<file path="src/rtl/rf68000_nic_pkg.sv">
// Shared types and constants for the rf68000 NIC Wishbone burst master.
package rf68000_nic_pkg;

    typedef enum logic [3:0] {
        ST_IDLE,
        ST_FETCH,
        ST_REQ,
        ST_ACKLOW,
        ST_DELIVER,
        ST_END
    } state_t;

    localparam logic [7:0] TIMEOUT_DEFAULT = 8'd255;

endpackage

</file>
<file path="src/rtl/rf68000_nic_master.sv">
// Burst Wishbone initiator: moves cmd_len words between the stream ports and the
// node arbiter NIC port, holding cyc_o for the whole burst.
module rf68000_nic_master
    import rf68000_nic_pkg::*;
#(
    parameter logic [7:0] TIMEOUT = TIMEOUT_DEFAULT
) (
    input  logic        clk_i,
    input  logic        rst_i,
    input  logic        cmd_valid,
    output logic        cmd_ready,
    input  logic        cmd_we,
    input  logic [31:0] cmd_adr,
    input  logic [7:0]  cmd_len,
    input  logic        wd_valid,
    output logic        wd_ready,
    input  logic [31:0] wd_data,
    output logic        rd_valid,
    input  logic        rd_ready,
    output logic [31:0] rd_data,
    output logic        cyc_o,
    output logic        stb_o,
    output logic        we_o,
    output logic [3:0]  sel_o,
    output logic [31:0] adr_o,
    output logic [31:0] dat_o,
    input  logic        ack_i,
    input  logic [31:0] dat_i,
    output logic        done,
    output logic        err
);

    state_t      state;
    logic        we_lat;
    logic [29:0] word_adr;
    logic [7:0]  count;
    logic [7:0]  timer;
    logic        advance;

    always_comb begin
        cmd_ready = (state == ST_IDLE);
        wd_ready  = (state == ST_FETCH);
        rd_valid  = (state == ST_DELIVER);
        // A word is fully retired: write after ack fell, or read once consumed.
        advance   = ((state == ST_ACKLOW) && !ack_i && we_lat) ||
                    ((state == ST_DELIVER) && rd_ready);
    end

    always_ff @(posedge clk_i or posedge rst_i) begin
        if (rst_i) begin
            state    <= ST_IDLE;
            we_lat   <= 1'b0;
            word_adr <= '0;
            count    <= '0;
            timer    <= '0;
            cyc_o    <= 1'b0;
            stb_o    <= 1'b0;
            we_o     <= 1'b0;
            sel_o    <= '0;
            adr_o    <= '0;
            dat_o    <= '0;
            rd_data  <= '0;
            done     <= 1'b0;
            err      <= 1'b0;
        end else begin
            done <= 1'b0;
            err  <= 1'b0;
            if (state == ST_REQ) timer <= timer + 8'd1;
            else                 timer <= '0;

            if (advance) begin
                if (count == 8'd0) begin
                    state <= ST_END;
                    cyc_o <= 1'b0;
                    done  <= 1'b1;
                end else if (we_lat) begin
                    state <= ST_FETCH;
                end else begin
                    state <= ST_REQ;
                    stb_o <= 1'b1;
                    we_o  <= 1'b0;
                    sel_o <= 4'hF;
                    adr_o <= {word_adr, 2'b00};
                    dat_o <= '0;
                end
            end

            case (state)
                ST_IDLE: begin
                    if (cmd_valid) begin
                        we_lat   <= cmd_we;
                        word_adr <= cmd_adr[31:2];
                        count    <= cmd_len;
                        if (cmd_len == 8'd0) begin
                            state <= ST_END;
                            done  <= 1'b1;
                        end else begin
                            cyc_o <= 1'b1;
                            if (cmd_we) begin
                                state <= ST_FETCH;
                            end else begin
                                state <= ST_REQ;
                                stb_o <= 1'b1;
                                we_o  <= 1'b0;
                                sel_o <= 4'hF;
                                adr_o <= {cmd_adr[31:2], 2'b00};
                                dat_o <= '0;
                            end
                        end
                    end
                end
                ST_FETCH: begin
                    if (wd_valid) begin
                        state <= ST_REQ;
                        stb_o <= 1'b1;
                        we_o  <= 1'b1;
                        sel_o <= 4'hF;
                        adr_o <= {word_adr, 2'b00};
                        dat_o <= wd_data;
                    end
                end
                ST_REQ: begin
                    if (ack_i) begin
                        state    <= ST_ACKLOW;
                        stb_o    <= 1'b0;
                        we_o     <= 1'b0;
                        sel_o    <= '0;
                        dat_o    <= '0;
                        word_adr <= word_adr + 30'd1;
                        count    <= count - 8'd1;
                        if (!we_lat) rd_data <= dat_i;
                    end else if (timer == TIMEOUT - 8'd1) begin
                        // Give up on the burst entirely and release the arbiter.
                        state <= ST_IDLE;
                        cyc_o <= 1'b0;
                        stb_o <= 1'b0;
                        we_o  <= 1'b0;
                        sel_o <= '0;
                        dat_o <= '0;
                        err   <= 1'b1;
                        done  <= 1'b1;
                    end
                end
                ST_ACKLOW: begin
                    if (!ack_i && !we_lat) state <= ST_DELIVER;
                end
                ST_DELIVER: begin
                end
                ST_END: begin
                    state <= ST_IDLE;
                end
                default: begin
                    state <= ST_IDLE;
                end
            endcase
        end
    end

endmodule

</file>
<file path="config.mk">
export PLATFORM = ihp-sg13g2
export DESIGN_NAME = rf68000_nic_master
export DESIGN_NICKNAME = d
export VERILOG_FILES = /design/src/rtl/rf68000_nic_pkg.sv /design/src/rtl/rf68000_nic_master.sv
export SDC_FILE = /design/constraint.sdc
export NUM_CORES = 1
export LEC_CHECK = 0
export BUFFER_PORTS_ARGS = -buffer_cell sg13g2_buf_2
export CELL_PAD_IN_SITES_DETAIL_PLACEMENT = 0
export CELL_PAD_IN_SITES_GLOBAL_PLACEMENT = 1
export CORE_UTILIZATION = 42
export CTS_CLUSTER_DIAMETER = 30
export DETAILED_ROUTE_END_ITERATION = 16
export PLACE_DENSITY = 0.83
export SLEW_MARGIN = 5
export SYNTH_ARGS = -nofsm -noshare
export SYNTH_HDL_FRONTEND = slang
export SYNTH_SLANG_ARGS = --single-unit
</file>
<file path="constraint.sdc">
create_clock -name clk_i -period 3.9 [get_ports clk_i]
set_input_delay 0.39 -clock clk_i [delete_from_list [all_inputs] [get_ports clk_i]]
set_output_delay 0.39 -clock clk_i [all_outputs]
set_load 0.02 [all_outputs]
</file>
==> results.tsv, run 1 <==
metric	value	unit
Worst Hold Class	in2reg	
sequential share of power	47.8	%
dpl cells	1021	
IR drop worst, VDD	3.49	mV
min Tclk post-route	2.04	ns
clock buffer count from CTS	49	
synth-to-layout area growth	24.8	%
Setup violations, final	0	
Tapcell Cnt	0	
DR WL Metal3	15500	microns
final worst-path cycle share	52.3	%
Crit Path Max Fanout	8	
Comb power frac	27.4	%
TritonRoute pass-1 iters	4	
I/O pins	219	
CP delay by family, top	simple AND/OR/NAND/NOR gates	
crit-path cells	nand2b_2 > nor2_1 > nand2_2 > nor2_2 > buf_1 > buf_1 > mux2_1	
Core ar.	31900	sq um
clk buf depth	3	
Iter 0 DRT Violations	313	
fill count	1792	
initial antenna violation count	0	
PostCTS Resize Cnt	0	
port buffer count	216	
drt wl/cell	29.0	microns
critical path's slowest cell	nor2_1	
Final Instance Count excl. Fillers	1075	
DRT Metal2 WL	15400	microns
Overflow after GRT	0	
CP Class	reg2reg	
vias per cell	5.99	
total track usage	8.79	%
Power Internal	5.11	mW
Switching Fraction	28.4	%
failing checks	fanout limit	
sequential share of the synthesized area	55.7	%
count of final hold-check violations	0	
largest net degree at the start of global routing	17	
Worst-path clk slew	0.03	ns
placer congestion estimate	0.505	
Die H	215	microns
Starting Density	42.8	%
Yosys cell types	35	
Psw	2.02	mW
CP Buf/Inv Count	2	
CP Data Required Time	4.15	ns
leak pwr	1040	nW
worst hold margin	0.176	ns
Syn Inst Count	784	
WL final	31200	microns
Skew-Pair Late Insertion Delay	0.38	ns
Max Cap Viol	0	
fmax	0.491	GHz
Die X	215	microns
share of post-route cells with drive strength above 1	25.3	%
max-slew violations	0	
clk sinks	155	
Power Total	7.14	mW
Post-DP Area	15500	sq um
crit path DAT	2.29	ns
number of remaining DRC errors	0	
max-fanout violation count	1	
Clock Tree Root	buf_8	
worst rel slew slack	77.5	%
type of origin of the critical path	flop	
Final Skew	0.0110	ns
syn_nets	895	
Top cell by count, worst path	buf_1	
H-tree depth	5	
Post-Syn Area	13600	sq um
Metal4 Wirelength	313	microns
status	complete, but fails checks	
unrepaired setup endpoints after global routing	false	
critical path capture point type	flop	
syn_area_per_cell	17.4	sq um
Vias	6444	
Clk pwr share	24.8	%
Top Metal Used	Metal4	
Setup TNS	0	ns
CTS tree	built	
Yosys reg bits	155	
predominant post-synthesis flop cell	dfrbpq_1	
Worst-Margin Slew	0.565	ns
Total Nets Final	1183	
# hold bufs at CTS	0	
Crit path largest cell delay	0.30	ns
Post-DP HPWL	24100	microns
first-pass GRT wire length	47000	microns
Antenna Diode Count	0	
Post-CTS Setup Bufs	0	
pwr/cell area	419	nW/um^2
Ys Warns	1	
die area	46300	sq um
vias in the first global route	6913	
final design area excluding fillers	17000	sq um
Std-Cell Rows	47	
final antenna-violating net count	0	
-- worst paths after layout --
path	end	slack, ns	from	cells past startpoint
min in group asynchronous	adr_o[25]$_DFF_PP0_	0.30	rst_i	2
max in group asynchronous	adr_o[2]$_DFF_PP0_	2.61	rst_i	6
setup / recovery	rd_data[29]$_DFFE_PP0P_	1.86	state[2]$_DFF_PP0_	7
hold / removal	dat_o[3]$_DFF_PP0_	0.18	wd_data[3]	3
setup reg to reg	rd_data[29]$_DFFE_PP0P_	1.86	state[2]$_DFF_PP0_	7
hold reg to reg	adr_o[0]$_DFF_PP0_	0.27	adr_o[0]$_DFF_PP0_	1
-- sequential cells by signal, summed over array words and instances, names as in the netlist, 3 cells and up --
register and flops:
rd_data 32, sel_o 4, state 3, adr_o 32
timer 8, dat_o 32, count 8, word_adr 30
-- worst register-to-register path: cells and delay by family (launching register included) --
kind | cells | stage delay (ns)
buffers and inverters | 2 | 0.52
AND/OR/NAND/NOR | 4 | 0.96
multiplexers | 1 | 0.21
flip-flops | 1 | 0.24
-- metrics by stage --
step | util [%] | setup slack, ns
finish | 53.4 | 1.86
global placement | 48.6 | 1.58
CTS | 53.4 | 1.82
global route | 53.4 | 1.61
detailed placement | 48.6 | 1.56
floorplan | - | 0.663
-- area by class of cell --
class,count,area (sq um),share of cell area (%)
Clock inverter,5,27.2,0.160
Clock buffer,49,1500,8.84
Multi-Input combinational cell,513,5040,29.6
Sequential cell,155,7590,44.6
Inverter,54,294,1.73
Timing Repair Buffer,299,2560,15.1
-- cells in the final DEF, fill, tap and decap left out, types with 15 or more instances in the layout --
| master | count |
|---|---|
| buf_2 | 216 |
| and2_1 | 15 |
| dfrbpq_1 | 155 |
| nor4_1 | 18 |
| nor2_1 | 50 |
| buf_1 | 83 |
| nand3_1 | 28 |
| nor3_1 | 24 |
| buf_16 | 16 |
| a22oi_1 | 41 |
| o21ai_1 | 71 |
| inv_1 | 59 |
| buf_8 | 33 |
| a21oi_1 | 31 |
| nand2_1 | 119 |
| mux2_1 | 36 |
-- Yosys cell counts (2+ instances only) --
master,n,area [sq um]
nand3b_1,8,102
and3_1,7,88.9
nand2_1,119,864
inv_1,54,294
or2_1,3,27.2
xnor2_1,4,58.1
a221oi_1,8,116
and2_1,15,136
buf_2,19,172
buf_4,4,58.1
buf_1,27,196
nand2b_1,10,90.7
nand4_1,11,120
nor4_1,18,196
nand2_2,2,21.8
nor3_1,24,218
nor2b_1,2,18.1
nor2_1,50,363
or4_1,2,29.0
mux2_1,36,653
xor2_1,3,43.5
o21ai_1,71,644
a21o_1,11,140
dfrbpq_1,155,7590
buf_8,12,283
nand3_1,28,254
and4_1,3,43.5
a22oi_1,41,445
a21oi_1,31,281
-- logic make-up (layout without fill, tap and decap cells) --
group / after synthesis / after routing / synth area share [%]
AND/OR/NAND/NOR: 308 / 308 / 19.5
AO/OA/AOI/OAI: 162 / 162 / 11.9
flip-flops: 155 / 155 / 55.7
buffers and inverters: 116 / 407 / 7.36
multiplexers: 36 / 36 / 4.79
XOR/XNOR: 7 / 7 / 0.745
-- per-layer routing --
metal   GRT usage (%)  vias to the layer above
Metal2           19.9                     2986
Metal1              -                     3394
Metal4          0.257                        0
Metal3           15.4                       64
Metal5              0                        -
-- power by group through the flow --
stage	Sequential (mW)	Clock, mW	Combinational (mW)
3_3_place_gp	3.41	0	1.94
4_1_cts	3.42	1.78	1.97
3_5_place_dp	3.43	0	1.96
6_report	3.41	1.77	1.96
2_1_floorplan	3.62	0	1.13
5_1_grt	3.47	1.86	2.16
Power figures use the tool's default switching activity.
==> run 2: changes to the inputs <==
--- a/config.mk
+++ b/config.mk
@@ -5,13 +5,14 @@
 export SDC_FILE = /design/constraint.sdc
 export NUM_CORES = 1
 export LEC_CHECK = 0
+export ABC_AREA = 1
 export BUFFER_PORTS_ARGS = -buffer_cell sg13g2_buf_2
 export CELL_PAD_IN_SITES_DETAIL_PLACEMENT = 0
 export CELL_PAD_IN_SITES_GLOBAL_PLACEMENT = 1
-export CORE_UTILIZATION = 42
+export CORE_UTILIZATION = 41
 export CTS_CLUSTER_DIAMETER = 30
 export DETAILED_ROUTE_END_ITERATION = 16
-export PLACE_DENSITY = 0.83
+export PLACE_DENSITY = 0.82
 export SLEW_MARGIN = 5
 export SYNTH_ARGS = -nofsm -noshare
 export SYNTH_HDL_FRONTEND = slang
==> constraint.sdc (replaced) <==
create_clock -name clk_i -period 2.1 [get_ports clk_i]
set_input_delay 0.21 -clock clk_i [delete_from_list [all_inputs] [get_ports clk_i]]
set_output_delay 0.21 -clock clk_i [all_outputs]
set_load 0.02 [all_outputs]
==> run 2 against run 1 <==
Compared with the run above: the flow still finishes with violations (fanout limit); clock skew decreased by 0.0063 ns; worst setup slack lost 1.7 ns; critical path depth increased by 11; routed wire length shrank 1.9%; flip-flop and latch count unchanged; via count increased by 2.7%; synthesized cell count increased by 4.8%; sequential power up 86%; critical path type unchanged.
==> results.tsv, run 2 <==
metric	value	unit
status	complete, but fails checks	
failing checks	fanout limit	
placer congestion estimate	0.503	
post-synth top area share	56.9	%
Post-Syn Area	13300	sq um
Final Instance Count excl. Fillers	1183	
count of final hold-check violations	0	
clk sinks	155	
final antenna-violating net count	0	
clock buffer count from CTS	49	
synth-to-layout area growth	32.5	%
worst setup margin	0.122	ns
crit path DAT	2.23	ns
max-fanout violation count	1	
Top Registers	adr_o x32, dat_o x32, rd_data x32	
CP Class	reg2reg	
Crit Reg-Reg Endpoint	word_adr[29]$_DFFE_PP0P_	
Reg2Reg Depth	18	
worst rel slew slack	85.5	%
Metal2 usage	19.9	%
Clock Tree Root	buf_8	
total track usage	8.57	%
critical path's slowest cell	dfrbpq_2	
Die X	215	microns
sequential share of the synthesized area	56.9	%
max-slew violations	0	
predominant post-synthesis flop cell	dfrbpq_1	
unrepaired setup endpoints after global routing	true	
Skew-Pair Late Insertion Delay	0.37	ns
share of post-route cells with drive strength above 1	25.6	%
crit-path cells	nand2_2 > nor3_2 > nand4_1 > nor3_2 > nand4_1 > buf_2 > nor3_2 > nand3_1 > nor3_2 > nand2_2 > nor2_2 > nand2_2 > nor2_2 > nand2_2 > xnor2_1 > nand2_1 > nand2b_2 > nand2_2	
type of origin of the critical path	flop	
syn_area_per_cell	16.2	sq um
Critical Path End	word_adr[29]$_DFFE_PP0P_	
Multi-input gate area	4800	sq um
critical path depth	18	
dpl cells	1098	
FF-to-FF Start	word_adr[1]$_DFFE_PP0P_	
leading area contributor after synthesis	dfrbpq_1	
min Tclk post-route	1.98	ns
Antenna Diode Count	0	
Crit Path Max Fanout	4	
Total Nets Final	1291	
fill count	1751	
register-to-register setup slack	0.12	ns
die area	46400	sq um
Max Cap Viol	0	
Die H	215	microns
critical path capture point type	flop	
Final Skew	0.00469	ns
Setup violations, final	0	
IR drop worst, VDD	12.3	mV
WL final	30600	microns
pwr/cell area	758	nW/um^2
fmax	0.506	GHz
Syn Inst Count	822	
leak pwr	1020	nW
Iter 0 DRT Violations	246	
GRT Metal3 Usage	14.8	%
crit path from	word_adr[1]$_DFFE_PP0P_	
first-pass GRT wire length	46200	microns
GR Metal4 Demand/Resource	0	%
initial antenna violation count	0	
Ys Warns	1	
most frequent cells in the layout	buf_2 (227), dfrbpq_1 (153), nand2_1 (150), inv_1 (116), buf_1 (97)	
vias in the first global route	7070	
most common cell after layout, fill and taps aside	buf_2	
Vias	6617	
Core ar.	32000	sq um
Yosys reg bits	155	
CP Buf/Inv Count	1	
Std-Cell Rows	47	
TritonRoute pass-1 iters	4	
syn_nets	933	
Worst-Margin Slew	0.364	ns
Starting Density	41.7	%
vias per cell	5.59	
CTS tree	built	
top cells by area, synth	dfrbpq_1 (57%), nand2_1 (8.3%), o21ai_1 (6.5%)	
synth cell count leaders	dfrbpq_1 (155), nand2_1 (152), inv_1 (112)	
drt wl/cell	25.9	microns
Post-DP HPWL	23700	microns
port buffer count	216	
Crit path largest cell delay	0.19	ns
Storage cell area	7600	sq um
Worst Hold Class	in2reg	
number of remaining DRC errors	0	
clk buf depth	3	
Yosys cell types	28	
Overflow after GRT	0	
final worst-path cycle share	94.2	%
most frequent cell after synthesis	dfrbpq_1	
GR peak layer	Metal2	
Top cell by count, worst path	nand2_2	
pre-CTS WS	0.0757	ns
Tapcell Cnt	0	
I/O pins	219	
CP delay by family, top	simple AND/OR/NAND/NOR gates	
H-tree depth	5	
largest net degree at the start of global routing	17	
Worst-path clk slew	0.03	ns
CP Data Required Time	2.35	ns
## run 2: metal layers
metal | part of all wire (%) | routed length, microns
Metal2 | 51 | 15500
Metal3 | 49 | 14900
Metal4 | 0.69 | 211
Metal5 | 0 | 0
## run 2: worst min path at each step
| stage | cells past startpoint | startpoint | endpoint |
|---|---|---|---|
| after floorplan | 1 | timer[0]$_DFF_PP0_ | timer[0]$_DFF_PP0_ |
| final | 3 | wd_data[28] | dat_o[28]$_DFF_PP0_ |
| after global placement | 1 | adr_o[1]$_DFF_PP0_ | adr_o[1]$_DFF_PP0_ |
| after global routing | 2 | dat_i[28] | rd_data[28]$_DFFE_PP0P_ |
| after detailed placement | 1 | adr_o[1]$_DFF_PP0_ | adr_o[1]$_DFF_PP0_ |
| after CTS | 2 | dat_i[15] | rd_data[15]$_DFFE_PP0P_ |
## run 2: area by class of cell
cell class | instances | share of cell area (%)
flip-flops and latches | 155 | 43.0
multi-input cells | 514 | 27.2
repair buffers | 346 | 17.7
clock inverters | 5 | 0.154
clock buffers | 49 | 8.51
inverters | 114 | 3.56
## run 2: power breakdown
| group | total [mW] | switching [mW] | internal [mW] |
|---|---|---|---|
| registers | 6.34 | 0.497 | 5.84 |
| clock network | 3.28 | 1.02 | 2.26 |
| logic | 3.79 | 2.30 | 1.49 |
## run 2: stage by stage
stage	power (mW)	hold slack, ns	utilization, %	TNS [ns]	area [sq um]
6_report	13.4	0.0250	55.3	0	17700
5_1_grt	14.1	0.0000617	55.3	-0.626	17700
4_1_cts	13.4	0.0000686	54.5	0	17400
3_5_place_dp	10.1	0.270	49.1	0	15700
3_3_place_gp	10.0	0.267	49.1	0	15700
2_1_floorplan	8.63	0.259	-	0	13300
## run 2: worst min-delay path: cells and delay by family
kind | cells | cell delay, ns
compound gates | 1 | 0.06
buf+inv | 2 | 0.09
## run 2: repair_timing
action | CTS | global route
hold endpoints to repair | 12 | 10
hold buffers | 12 | 10
resized for setup | 0 | 9
setup endpoints to repair | 0 | 26
setup buffers | 0 | 9
## run 2: cells by family (layout without fill, tap and decap cells)
logic type / count (synthesis) / count (layout) / synth area share (%)
DFF: 155 / 155 / 56.9
muxes: 32 / 32 / 4.35
buffers and inverters: 153 / 514 / 7.25
AOI/OAI and AO/OA: 151 / 151 / 10.6
and+or+nand+nor: 322 / 322 / 19.9
xor gates and xnor gates: 9 / 9 / 0.979
